**src/rtl/count_seq_pkg.sv**
```systemverilog
`default_nettype none
// ============================================================================
// Module      : count_seq_pkg
// Description : Shared types and constants for the count sequence controller.
//               Holds the three-state FSM encoding and the default counter
//               width.
// Revision    : 1.0 - initial release
// ============================================================================
package count_seq_pkg;

  // Default counter / code width in bits.
  localparam int C_DEFAULT_N = 4;

  // Sequence controller states.
  typedef enum logic [1:0] {
    IDLE = 2'd0,
    RUN  = 2'd1,
    DONE = 2'd2
  } state_e;

endpackage : count_seq_pkg
`default_nettype wire

```
**src/rtl/bin_to_gray_n.sv**
```systemverilog
`default_nettype none
// ============================================================================
// Module      : bin_to_gray_n
// Description : Parameterised binary-to-Gray encoder, purely combinational.
// Ports       : bin_i  [N-1:0]  binary input
//               gray_o [N-1:0]  Gray code, bin ^ (bin >> 1)
// Revision    : 1.0 - initial release
// ============================================================================
module bin_to_gray_n #(
  parameter int N = count_seq_pkg::C_DEFAULT_N
) (
  input  logic [N-1:0] bin_i,
  output logic [N-1:0] gray_o
);

  assign gray_o = bin_i ^ (bin_i >> 1);

endmodule : bin_to_gray_n
`default_nettype wire

```
**src/rtl/count_seq_ctrl.sv**
```systemverilog
`default_nettype none
// ============================================================================
// Module      : count_seq_ctrl
// Description : Runs one up/down count sequence of a programmed length from a
//               programmed start value. Provides binary count, its Gray code
//               and a one-hot step-phase ring.
// Ports       : clk        clock, all state on rising edge
//               rst        synchronous active-high reset
//               start_i    launch a sequence (sampled in IDLE only)
//               up_down_i  direction captured with start (1 = up)
//               load_val_i start value captured with start
//               steps_i    number of steps captured with start
//               pause_i    hold sequence state while running
//               abort_i    end a running sequence without done
//               count_o    registered binary count
//               gray_o     Gray code of count_o (combinational)
//               ring_o     one-hot phase, rotates right per executed step
//               busy_o     high whenever not IDLE
//               done_o     one-cycle completion pulse
// Revision    : 1.0 - initial release
// ============================================================================
module count_seq_ctrl #(
  parameter int N = count_seq_pkg::C_DEFAULT_N
) (
  input  logic         clk,
  input  logic         rst,
  input  logic         start_i,
  input  logic         up_down_i,
  input  logic [N-1:0] load_val_i,
  input  logic [N-1:0] steps_i,
  input  logic         pause_i,
  input  logic         abort_i,
  output logic [N-1:0] count_o,
  output logic [N-1:0] gray_o,
  output logic [N-1:0] ring_o,
  output logic         busy_o,
  output logic         done_o
);

  import count_seq_pkg::*;

  localparam logic [N-1:0] C_ONE = N'(1);

  state_e       state_q, state_d;
  logic [N-1:0] count_q, count_d;
  logic [N-1:0] remaining_q, remaining_d;
  logic [N-1:0] ring_q, ring_d;
  logic         dir_q, dir_d;

  // --------------------------------------------------------------------------
  // State register and datapath registers
  // --------------------------------------------------------------------------
  always_ff @(posedge clk) begin
    if (rst) begin
      state_q     <= IDLE;
      count_q     <= '0;
      remaining_q <= '0;
      ring_q      <= C_ONE;
      dir_q       <= 1'b0;
    end else begin
      state_q     <= state_d;
      count_q     <= count_d;
      remaining_q <= remaining_d;
      ring_q      <= ring_d;
      dir_q       <= dir_d;
    end
  end

  // --------------------------------------------------------------------------
  // Next-state and datapath logic. Every register holds unless a branch below
  // explicitly updates it.
  // --------------------------------------------------------------------------
  always_comb begin
    state_d     = state_q;
    count_d     = count_q;
    remaining_d = remaining_q;
    ring_d      = ring_q;
    dir_d       = dir_q;

    unique case (state_q)
      IDLE: begin
        if (start_i) begin
          count_d     = load_val_i;
          remaining_d = steps_i;
          dir_d       = up_down_i;
          ring_d      = C_ONE;
          // A zero-length sequence completes immediately.
          state_d     = (steps_i == '0) ? DONE : RUN;
        end
      end

      RUN: begin
        // abort outranks pause; both outrank a step.
        if (abort_i) begin
          state_d = IDLE;
        end else if (!pause_i) begin
          count_d     = dir_q ? (count_q + C_ONE) : (count_q - C_ONE);
          remaining_d = remaining_q - C_ONE;
          ring_d      = {ring_q[0], ring_q[N-1:1]};
          if (remaining_q == C_ONE) begin
            state_d = DONE;
          end
        end
      end

      DONE: begin
        state_d = IDLE;
      end

      default: begin
        state_d = IDLE;
      end
    endcase
  end

  // --------------------------------------------------------------------------
  // Outputs
  // --------------------------------------------------------------------------
  bin_to_gray_n #(
    .N (N)
  ) u_bin_to_gray (
    .bin_i  (count_q),
    .gray_o (gray_o)
  );

  assign count_o = count_q;
  assign ring_o  = ring_q;
  assign busy_o  = (state_q != IDLE);
  assign done_o  = (state_q == DONE);

endmodule : count_seq_ctrl
`default_nettype wire

```
**config.mk**
```make
export PLATFORM = ihp-sg13g2
export DESIGN_NAME = count_seq_ctrl
export DESIGN_NICKNAME = d
export VERILOG_FILES = /design/src/rtl/count_seq_pkg.sv /design/src/rtl/bin_to_gray_n.sv /design/src/rtl/count_seq_ctrl.sv
export SDC_FILE = /design/constraint.sdc
export NUM_CORES = 1
export LEC_CHECK = 0
export CORE_AREA = 20 20 83 86
export CTS_CLUSTER_DIAMETER = 60
export DETAILED_ROUTE_END_ITERATION = 8
export DIE_AREA = 0 0 103 106
export DONT_BUFFER_PORTS = 1
export HOLD_SLACK_MARGIN = 0.05
export SYNTH_ARGS = -nofsm -noshare
export SYNTH_HDL_FRONTEND = slang
export SYNTH_SLANG_ARGS = --single-unit
export TNS_END_PERCENT = 50
```
**constraint.sdc**
```tcl
create_clock -name clk -period 1.4 [get_ports clk]
set_clock_uncertainty 0.1 [all_clocks]
set_input_delay 0 -clock clk [delete_from_list [all_inputs] [get_ports clk]]
set_output_delay 0 -clock clk [all_outputs]
set_load 0.005 [all_outputs]
```
======== Yosys cells after proc, flatten, opt, wreduce, memory -nomap -nowiden ========
Cells that the tools add are included.
storage, ports and cells
  input port bits ......................... 14
  word-level logic and storage cells ...... 43
  register bits ........................... 15
  output and inout port bits .............. 14
cells by class
  reduce and logical (&&, ||, !) cells .... 7
  muxes and demuxes ....................... 19
  $add $sub $neg .......................... 3
  equal/unequal tests ..................... 8
  bitwise operators ....................... 1
operators by type and width
  cell                 count
  $mux 4               10
  $pmux 4 s2           3
  $mux 2               5
  $sub 4x1->4 const B  2
  $ne 2x2->1 const B   3
  $ne 3x3->1 const B   2
  $add 4x1->4 const B  1
  $eq 4x1->1 const B   1
  $logic_not 4->1      1
  $pmux 2 s2           1
  $reduce_and 4->1     1
  $reduce_bool 2->1    2
  $xor 4x3->4          1
  $reduce_and 3->1     1
  $eq 2x1->1 const B   1
  $eq 2x2->1 const B   1
  $logic_not 2->1      1
  $reduce_and 2->1     1

======== Logic depth before layout (Yosys ltp) ========
Gate-level depths: netlist (run 1).
  word-level depth ........................ 5
  mapped depth ............................ 6
  gate-level depth less buffers ........... 5

======== Modules after synthesis ========
Synthesis (run 1) repeated with hierarchy kept, for this count alone.
second synthesis, totals
  cell total of the unflattened synthesis .. 111
  area total of the unflattened synthesis .. 1,656.5 µm²
modules (own cells, without submodules)
  module          area each (µm²)  times used  cells each  sequential area each (µm²)
  count_seq_ctrl  1,605.7          1           107         734.8
  bin_to_gray_n   50.8             1           4           0.0

======== Worst setup path before layout (run 1) ========
No wires, ideal clock.
  kind .................................... reg-to-reg
  from .................................... register state_q[0]
  to ...................................... register ring_q[0] (netlist: ring_o[0])
  required time ........................... 1.181 ns
  cell stages (with the launch flop) ...... 5
  path slack .............................. 0.387 ns
  path buffers ............................ 0
  period minus slack after synthesis ...... 1.013 ns
  arrival time ............................ 0.794 ns
  library setup time ...................... 0.119 ns
  cells stage by stage .................... dfrbpq_1 > mux2_1 > nor2b_2 > mux2_1 > or2_1
between the ends
  word-level cells in the longest chain between the ends .. 3
  elaborated cells between the ends (all ways) .. 8
  classes of those cells .................. eq/ne (4); mux (1); reduce/logical (3)
RTL lines
  element                                                                  RTL line              RTL
  start, declared                                                          count_seq_ctrl.sv:44  state_e state_q, state_d;
  start signal, assigned                                                   count_seq_ctrl.sv:61  state_q <= state_d;
  $eq 2x1->1 / $logic_not 2->1 (equally long branches)                     count_seq_ctrl.sv:80  unique case (state_q)
  $ne 2x2->1 (no source line) / $reduce_bool 2->1 (equally long branches)  -
  $reduce_and 4->1 (no source line)                                        -
  end signal, assigned                                                     count_seq_ctrl.sv:64  ring_q <= ring_d;
  end, declared                                                            count_seq_ctrl.sv:47  logic [N-1:0] ring_q, ring_d;
Several ways; a longest one is shown, not always the timed one.
A chain may end at the register's enable or synchronous reset.

======== Worst setup path in the final report (run 1) ========
  from .................................... register state_q[1]
  to ...................................... register state_q[0]
between the ends
  word-level cells in the longest chain between the ends .. 3
  elaborated cells between the ends (all ways) .. 7
  classes of those cells .................. eq/ne (4); mux (1); reduce/logical (2)
RTL lines
  element                                                           RTL line
  $eq 2x1->1 / $logic_not 2->1 (equally long branches)              count_seq_ctrl.sv:80
  $ne 3x3->1 (no source line) / $ne 2x2->1 (equally long branches)  -
  $reduce_and 3->1 (no source line)                                 -
Several ways; a longest one is shown, not always the timed one.

==> flow_summary_export.csv, run 1 <==
group,metric,value,unit
outcome,outcome,"completed",
global_routing,grt_max_degree,17,
global_routing,grt_usage,4.614,%
place,gp_congestion,0.5146,
yosys,synth_commonest_cells,"dfrbpq_1 (15), a21oi_1 (14), nor2_1 (10), o21ai_1 (10)",
routing,drt_iter0_markers,58,
yosys,ys_ff_latch,15,
routing,route.detailed.drc,0,
yosys,yosys_warnings,1,
timing,final_hold_viol_count,0,
timing,relSlewSlack,89.17,%
die,die_width,103,um
timing,fin_tns_setup,0,ps
cells_and_area,layout-drive-gt1-share,6.757,%
setup_path,slowest_stage,"dlygate4sd3_1",
setup_path,rrSetupSlack,80,ps
yosys,ys.flop_type,"dfrbpq_1",
global_routing,grt_pass1_wl,5284,um
setup_path,rr_endpoint,"state_q[0]",
yosys,netlist_instances,110,
die,start_util,43.65,%
setup_path,critPathMaxFanout,7,
power,total_power,0.9557,mW
timing,rsz0062_at_grt,"false",
timing,final_max_slew_viol_count,0,
routing,routed_wl,3464,um
timing,finalSetupViolCount,0,
timing,finalCritPeriodShare,94.31,%
die,nWellTaps,0,
clock_network,path_clk_slew,50,ps
yosys,avgSynthCellArea,14.98,um^2
setup_path,critical-path-top-delay-family,"buffers and inverters",
setup_path,cp.required,1370,ps
timing,fin_crit,1320,ps
setup_path,crit_path_end_kind,"register",
clock_network,clockBufferDepth,2,
yosys,yosys-top-cells-area,"dfrbpq_1 (45%), a21oi_1 (7.7%), o21ai_1 (5.5%)",
cells_and_area,diodes,0,
yosys,synth_area,1647,um^2
timing,fmax,757.4,MHz
setup_path,startpoint_type,"register",
clock_network,clock-sinks,15,
yosys,synth_cell_type_count,26,
die,die_h,106,um
cells_and_area,nets,163,
setup_path,worstPathCellList,"nand2b_2 > buf_1 > or3_1 > a21oi_1 > dlygate4sd3_1",
cells_and_area,syn2layout_area_growth,24.56,%
setup_path,critPathMaxStageDelay,380,ps
global_routing,grt_pass1_vias,816,
yosys,seq_area_frac_synth,44.61,%
die,row_count,16,
setup_path,worstPathArrival,1290,ps
clock_network,cts_made_buffers,5,
setup_path,crit_type,"register to register",
worst_hold_path,holdPathStages,4,
die,die_area,10920,um^2
yosys,yosysMostFrequentCell,"dfrbpq_1",
setup_path,r2r_start,"state_q[1]",
routing,detail_route.wl_per_cell,23.41,um
global_routing,grt_overflow,0,
routing,firstDrtPassIters,4,
setup_path,cp_num_buf_inv,2,
yosys,netlist.area_leader.share,44.61,%
worst_hold_path,hp-start,"start_i",
setup_path,r2r_cells,5,
clock_network,insertion_delay,190,ps
worst_hold_path,hold_path_class,"input pin to register",
die,core-area,3774,um^2
routing,vias,876,
die,io_pins,28,
routing,via_per_inst,5.919,
clock_network,post-cts-setup-buffers,0,
clock_network,cts_tree,"done",
power,ir_drop,3.941,mV
timing,drv_fanout,0,
yosys,yosys.area.top_type,"dfrbpq_1",
routing,antenna_left,0,
timing,worstMarginPinSlew,271.6,ps
clock_network,htreeDepth,2,
timing,timing.hold.ws,86.22,ps
global_routing,grt_antenna_before_repair,0,
run,drv_cap,0,
power,p_leak,116.8,nW
place,io_buffers,0,
power,cellPowerDensity,465.7,nW/um^2
worst_hold_path,hold_end,"count_o[1]",
place,hpwlAfterDp,2452,um
clock_network,clockRootBuffer,"buf_2",
power by group:
group          switching, mW  internal, mW
registers             0.0239         0.608
clock network          0.101        0.0727
logic                 0.0752        0.0744
metrics by stage:
step	cells	setup WS (ps)	instance area, um^2	utilization [%]
after detailed placement	125	198.2	1740	46.11
after global routing	148	17.31	2052	54.37
after CTS	146	52.53	2036	53.94
after global placement	125	252.6	1740	46.11
after floorplan	124	386.7	1749	-
final	148	79.66	2052	54.37
flip-flops by register name, indices dropped and copies added (netlist names):
| register | cells |
|---|---|
| count_o | 4 |
| dir_q | 1 |
| remaining_q | 4 |
| ring_o | 4 |
| state_q | 2 |
timing repair:
action	CTS	global route
hold buffers	15	0
resized for setup	0	1
hold endpoints to repair	15	0
endpoints found under the setup margin	0	1
cells in the final DEF, fill, tap and decap left out, types with 2 or more instances in the layout:
cell type,count
nor2_1,10
dlygate4sd3_1,15
a221oi_1,2
or2_1,3
a22oi_1,5
nor3_1,5
a21oi_1,14
o21ai_1,10
dfrbpq_1,14
nand2b_1,6
nand2_1,5
buf_2,5
buf_1,7
nor2b_1,2
a21o_1,2
inv_1,7
nor2b_2,2
nand3_1,6
xor2_1,4
tiehi,15
mux2_1,2
worst max path at each step:
stage | from | endpoint | slack (ps) | depth (start not counted)
floorplan | state_q[0] | ring_o[0] | 390 | 4
global placement | state_q[0] | remaining_q[0] | 250 | 5
detailed placement | state_q[0] | remaining_q[0] | 200 | 5
CTS | state_q[1] | state_q[0] | 50 | 5
global route | state_q[1] | state_q[0] | 20 | 5
finish | state_q[1] | state_q[0] | 80 | 5
cells by family (layout without fill, tap and decap cells):
logic type / count (synthesis) / after routing / share of synthesized area, %
AO/OA/AOI/OAI: 33 / 33 / 19.81
buffers and inverters: 10 / 34 / 4.736
multiplexers: 2 / 2 / 2.203
AND/OR/NAND/NOR: 45 / 45 / 24.67
other: 1 / 15 / 0.4406
XOR/XNOR: 4 / 4 / 3.525
flip-flops: 15 / 15 / 44.61
per-layer routing:
| metal | global-route usage (%) | vias up | wire length (um) |
|---|---|---|---|
| Metal3 | 6.748 | 12 | 1463 |
| Metal5 | 0 | - | 0 |
| Metal2 | 12.60 | 404 | 1957 |
| Metal4 | 0 | 0 | 44 |
| Metal1 | - | 460 | - |
worst reg2reg max path, delay by kind of cell, from the launching register on:
| family | cells | stage delay, ps |
|---|---|---|
| flops | 1 | 220 |
| compound gates | 1 | 70 |
| buf+inv | 2 | 520 |
| simple gates | 2 | 300 |
layout make-up:
cell class | count | area (um^2)
Clock inverter | 1 | 5.443
Tie cell | 15 | 108.9
Timing Repair Buffer | 22 | 295.7
Sequential cell | 15 | 736.6
Clock buffer | 5 | 45.36
Fill cell | 217 | 1722
Multi-Input combinational cell | 84 | 827.4
Inverter | 6 | 32.66
(Power assumes the default switching activity.)
==> run 2: changes to the inputs <==
PLACE_DENSITY_LB_ADDON = 0.1   (was default)
SYNTH_HIERARCHICAL = 1   (was default)
==> flow_summary_export.csv, run 2 <==
group,metric,value,unit
clock_network,clockRootBuffer,"buf_2",
setup_path,crit_type,"register to register",
yosys,yosys_warnings,4,
global_routing,grt_max_degree,16,
yosys,netlist_instances,111,
timing,relSlewSlack,91.37,%
routing,via_per_inst,5.658,
setup_path,critPathMaxStageDelay,400,ps
global_routing,grt_pass1_vias,851,
power,cellPowerDensity,463.7,nW/um^2
die,io_pins,28,
timing,drv_fanout,0,
yosys,yosys-top-cells-area,"dfrbpq_1 (44%), a21oi_1 (7.7%), o21ai_1 (6.0%)",
timing,rsz0062_at_grt,"false",
yosys,yosys.area.top_type,"dfrbpq_1",
routing,routed_wl,3507,um
setup_path,cp.required,1350,ps
timing,final_max_slew_viol_count,0,
yosys,ys_ff_latch,15,
timing,fmax,776.1,MHz
routing,firstDrtPassIters,4,
setup_path,critical-path-top-delay-family,"buffers and inverters",
clock_network,insertion_delay,190,ps
cells_and_area,nets,164,
yosys,synth_simple_gate_area_share,24.65,%
die,core-area,3774,um^2
cells_and_area,layout_common_cells,"dfrbpq_1 (15), tiehi (15), dlygate4sd3_1 (15)",
power,comb_power_share,15.9,%
die,nWellTaps,0,
clock_network,post-cts-setup-buffers,0,
yosys,synthMuxAreaShare,2.191,%
timing,worstMarginPinSlew,216.4,ps
yosys,seq_area_frac_synth,44.36,%
timing,timing.hold.ws,99.04,ps
routing,detail_route.wl_per_cell,23.54,um
cells_and_area,diodes,0,
yosys,netlist.area_leader.share,44.36,%
outcome,outcome,"completed",
routing,vias,843,
place,hpwlAfterDp,2525,um
setup_path,slowest_stage,"dlygate4sd3_1",
place,io_buffers,0,
timing,fin_crit,1289,ps
yosys,synth_area,1657,um^2
die,die_h,106,um
die,die_width,103,um
routing,route.detailed.drc,0,
setup_path,critPathMaxFanout,4,
power,pwr-share-clk,18.0,%
global_routing,grt_pass1_wl,5601,um
routing,drt_iter0_markers,62,
yosys,avgSynthCellArea,14.92,um^2
power,intPower,0.7575,mW
setup_path,startpoint_type,"register",
run,drv_cap,0,
yosys,synth_comb_area_leader,"simple AND/OR/NAND/NOR gates",
timing,final_hold_viol_count,0,
cells_and_area,layout-drive-gt1-share,6.711,%
power,switching_share,20.73,%
yosys,synth_cell_type_count,26,
global_routing,grt_overflow,0,
power,ir_drop,2.829,mV
yosys,yosysMostFrequentCell,"dfrbpq_1",
yosys,synthXorXnorAreaFrac,4.381,%
die,die_area,10920,um^2
timing,fin_tns_setup,0,ps
clock_network,cts_made_buffers,5,
die,start_util,43.89,%
worst_hold_path,hold_path_class,"input pin to register",
clock_network,cts_tree,"done",
clock_network,path_clk_slew,50,ps
place,gp_congestion,0.4946,
clock_network,clockBufferDepth,2,
power,p_leak,113.5,nW
power,power_frac_seq,66.1,%
timing,finalCritPeriodShare,92.04,%
yosys,ys.flop_type,"dfrbpq_1",
die,row_count,16,
yosys,synth_commonest_cells,"dfrbpq_1 (15), a21oi_1 (14), nand2_1 (11), o21ai_1 (11), nor2_1 (7)",
setup_path,crit_path_end_kind,"register",
setup_path,cp_num_buf_inv,1,
setup_path,worstPathArrival,1240,ps
timing,finalSetupViolCount,0,
clock_network,clock-sinks,15,
clock_network,htreeDepth,2,
power,power.switching,0.1982,mW
yosys,synth_compound_area_share,19.05,%
cells_and_area,syn2layout_area_growth,24.43,%
global_routing,grt_antenna_before_repair,0,
routing,antenna_left,0,
setup_path,worstPathCellList,"nand2b_1 > nor4_1 > a22oi_1 > dlygate4sd3_1 > nor3_1",
global_routing,grt_usage,4.903,%
==> run 2: stage by stage <==
step / setup slack [ps] / power (mW) / cells / utilization (%) / cell area (um^2)
5_1_grt: 9.924 / 1.009 / 149 / 54.62 / 2061
6_report: 111.4 / 0.9558 / 149 / 54.62 / 2061
3_3_place_gp: 205.8 / 0.7544 / 126 / 46.35 / 1749
4_1_cts: 124.1 / 0.9600 / 147 / 54.18 / 2045
3_5_place_dp: 160.3 / 0.7583 / 126 / 46.35 / 1749
2_1_floorplan: 332.2 / 0.7363 / 125 / - / 1758
==> run 2: worst register-to-register path, stage by stage (launching register included) <==
cell	delay, ps
dfrbpq_1	200
nand2b_1	90
nor4_1	180
a22oi_1	120
dlygate4sd3_1	400
nor3_1	70
==> run 2: power by group through the flow <==
stage / clock [mW] / sequential (mW) / combinational (mW)
2_1_floorplan: 0 / 0.633 / 0.103
3_3_place_gp: 0 / 0.639 / 0.115
3_5_place_dp: 0 / 0.641 / 0.118
4_1_cts: 0.178 / 0.632 / 0.150
5_1_grt: 0.203 / 0.635 / 0.172
6_report: 0.172 / 0.631 / 0.152
==> run 2: logic make-up (layout without fill, tap and decap cells) <==
group                     count (synthesis)  after routing
and+or+nand+nor                          46             46
buffers and inverters                    10             34
AOI/OAI and AO/OA                        32             32
other                                     1             15
DFF                                      15             15
xor gates and xnor gates                  5              5
muxes                                     2              2
==> run 2: final cells by class <==
cell class,count,area (um^2)
Sequential cell,15,734.8
Fill cell,231,1713
Timing Repair Buffer,23,306.6
Multi-Input combinational cell,85,832.8
Clock buffer,5,45.36
Inverter,5,27.22
Tie cell,15,108.9
Clock inverter,1,5.443
==> run 2: per-layer routing <==
metal	GRT usage, %	wire length, um
Metal2	13.89	1940
Metal3	6.814	1465
Metal5	0	0
Metal4	0	101
==> run 2: path summary, 6_finish.rpt <==
path                                     start          to  slack, ps  depth (start not counted)
worst max register to register  remaining_q[1]  state_q[1]        110                          5
worst min register to register       ring_o[1]   ring_o[1]        230                          2
worst max-delay path            remaining_q[1]  state_q[1]        110                          5
worst min-delay path                   pause_i   ring_o[1]        100                          5
==> run 2: timing repair <==
item | 4_1_cts | 5_1_grt
setup endpoints to repair | 0 | 1
endpoints found under the hold margin | 15 | 0
hold buffers | 15 | 0
gates resized for setup | 0 | 1
==> run 3: changes to the inputs <==
clock period = 1.26 ns   (was 1.4 ns; I/O delays follow)
==> flow_summary_export.csv, run 3 (synthesis results as in run 2) <==
group,metric,value,unit
clock_network,insertion_delay,180,ps
place,io_buffers,0,
routing,antenna_left,0,
timing,timing.hold.ws,109.2,ps
clock_network,htreeDepth,2,
setup_path,crit_top_cell,"dlygate4sd3_1",
setup_path,worstPathArrival,1180,ps
die,nWellTaps,0,
power,power_frac_seq,65.3,%
clock_network,post-cts-setup-buffers,0,
routing,routed.top_layer,"Metal4",
timing,finalCritPeriodShare,96.36,%
timing,fin_crit,1214,ps
clock_network,cts_made_buffers,5,
power,pwr-share-clk,17.6,%
timing,final_hold_viol_count,0,
setup_path,crit_path_end_kind,"register",
setup_path,slowest_stage,"dlygate4sd3_1",
setup_path,crit_type,"input pin to register",
global_routing,grt_antenna_before_repair,0,
setup_path,critPathMaxFanout,3,
routing,detail_route.wl_per_cell,22.67,um
die,die_width,103,um
clock_network,path_clk_slew,50,ps
cells_and_area,diodes,0,
routing,route.detailed.drc,0,
cells_and_area,syn2layout_area_growth,28.92,%
clock_network,clock-sinks,15,
timing,drv_fanout,0,
timing,fmax,823.6,MHz
die,core-area,3774,um^2
outcome,outcome,"completed",
setup_path,cp.required,1220,ps
power,intPower,0.8536,mW
clock_network,cts_tree,"done",
die,row_count,16,
routing,wl_metal3,1464,um
setup_path,startpoint_type,"input pin",
global_routing,grt_pass1_wl,5493,um
cells_and_area,layout-drive-gt1-share,9.868,%
cells_and_area,final_common_cell,"dlygate4sd3_1",
die,start_util,43.89,%
timing,final_max_slew_viol_count,0,
worst_hold_path,hp-start,"pause_i",
setup_path,critPathMaxStageDelay,390,ps
place,hpwlAfterDp,2492,um
power,power.switching,0.2215,mW
power,comb_power_share,17.1,%
clock_network,clockRootBuffer,"buf_2",
setup_path,r2r_start,"state_q[0]",
power,ir_drop,3.253,mV
die,die_h,106,um
timing,relSlewSlack,90.66,%
global_routing,grt_max_degree,16,
setup_path,crit_start,"steps_i[0]",
die,io_pins,28,
power,cellPowerDensity,503.5,nW/um^2
worst_hold_path,hold_path_class,"input pin to register",
routing,firstDrtPassIters,4,
timing,finalSetupViolCount,0,
die,die_area,10920,um^2
routing,metal4_length,115,um
cells_and_area,nets,167,
global_routing,grt_overflow,0,
routing,via_per_inst,5.743,
routing,drt_iter0_markers,47,
timing,fin_tns_setup,0,ps
routing,wl_metal2,1866,um
run,drv_cap,0,
cells_and_area,layout_common_cells,"dlygate4sd3_1 (17), tiehi (15), a21oi_1 (14)",
routing,routed_wl,3446,um
place,pre_cts_ws,76.18,ps
timing,layout_setup_ws,45.89,ps
timing,rsz0062_at_grt,"false",
timing,worstMarginPinSlew,234.2,ps
setup_path,worstPathCellList,"dlygate4sd3_1 > nor4_1 > nand3b_1 > dlygate4sd3_1 > a21oi_1",
power,switching_share,20.60,%
routing,vias,873,
global_routing,grt_pass1_vias,875,
place,gp_congestion,0.4996,
power,p_leak,111.4,nW
global_routing,grt_usage,4.768,%
clock_network,clockBufferDepth,2,
-- run 3: stage by stage --
stage	area, um^2	utilization, %	power (mW)	std cells
after floorplan	1758	-	0.8182	125
after global placement	1773	46.97	0.8443	127
after detailed placement	1773	46.97	0.8476	127
after CTS	2085	55.24	1.074	149
after global routing	2136	56.59	1.131	152
final	2136	56.59	1.075	152
-- run 3: power by group through the flow --
| stage | sequential [mW] | combinational [mW] | clock, mW |
|---|---|---|---|
| final | 0.702 | 0.184 | 0.189 |
| after global routing | 0.704 | 0.205 | 0.223 |
| after CTS | 0.699 | 0.177 | 0.197 |
| after detailed placement | 0.709 | 0.139 | 0 |
| after global placement | 0.707 | 0.137 | 0 |
| after floorplan | 0.703 | 0.115 | 0 |
-- run 3: worst paths after layout --
check / to / slack, ps / depth (start not counted)
setup / recovery: state_q[0] / 50 / 5
hold / removal: count_o[1] / 110 / 5
setup reg to reg: remaining_q[0] / 70 / 6
hold reg to reg: ring_o[2] / 230 / 2
-- run 3: area by class of cell --
type,count,area [um^2]
fill,221,1638
tie,15,108.9
timing repair buffer,26,361.1
multi-input combinational,85,847.3
sequential,15,740.3
clock buffer,5,45.36
clock inverter,1,5.443
inverter,5,27.22
-- run 3: what timing repair did --
item / 4_1_cts / 5_1_grt
resized for setup: 0 / 5
endpoints found under the setup margin: 0 / 7
hold buffers: 16 / 3
hold endpoints to repair: 15 / 2
-- run 3: worst max-delay path: cells and delay by family --
kind                   cells  cell delay [ps]
AO/OA/AOI/OAI              1               60
buffers and inverters      2              760
AND/OR/NAND/NOR            2              360
-- run 3: per-layer routing --
| metal | global-route usage, % | vias up |
|---|---|---|
| Metal1 | - | 464 |
| Metal2 | 12.55 | 382 |
| Metal3 | 7.307 | 27 |
| Metal4 | 0 | 0 |
| Metal5 | 0 | - |
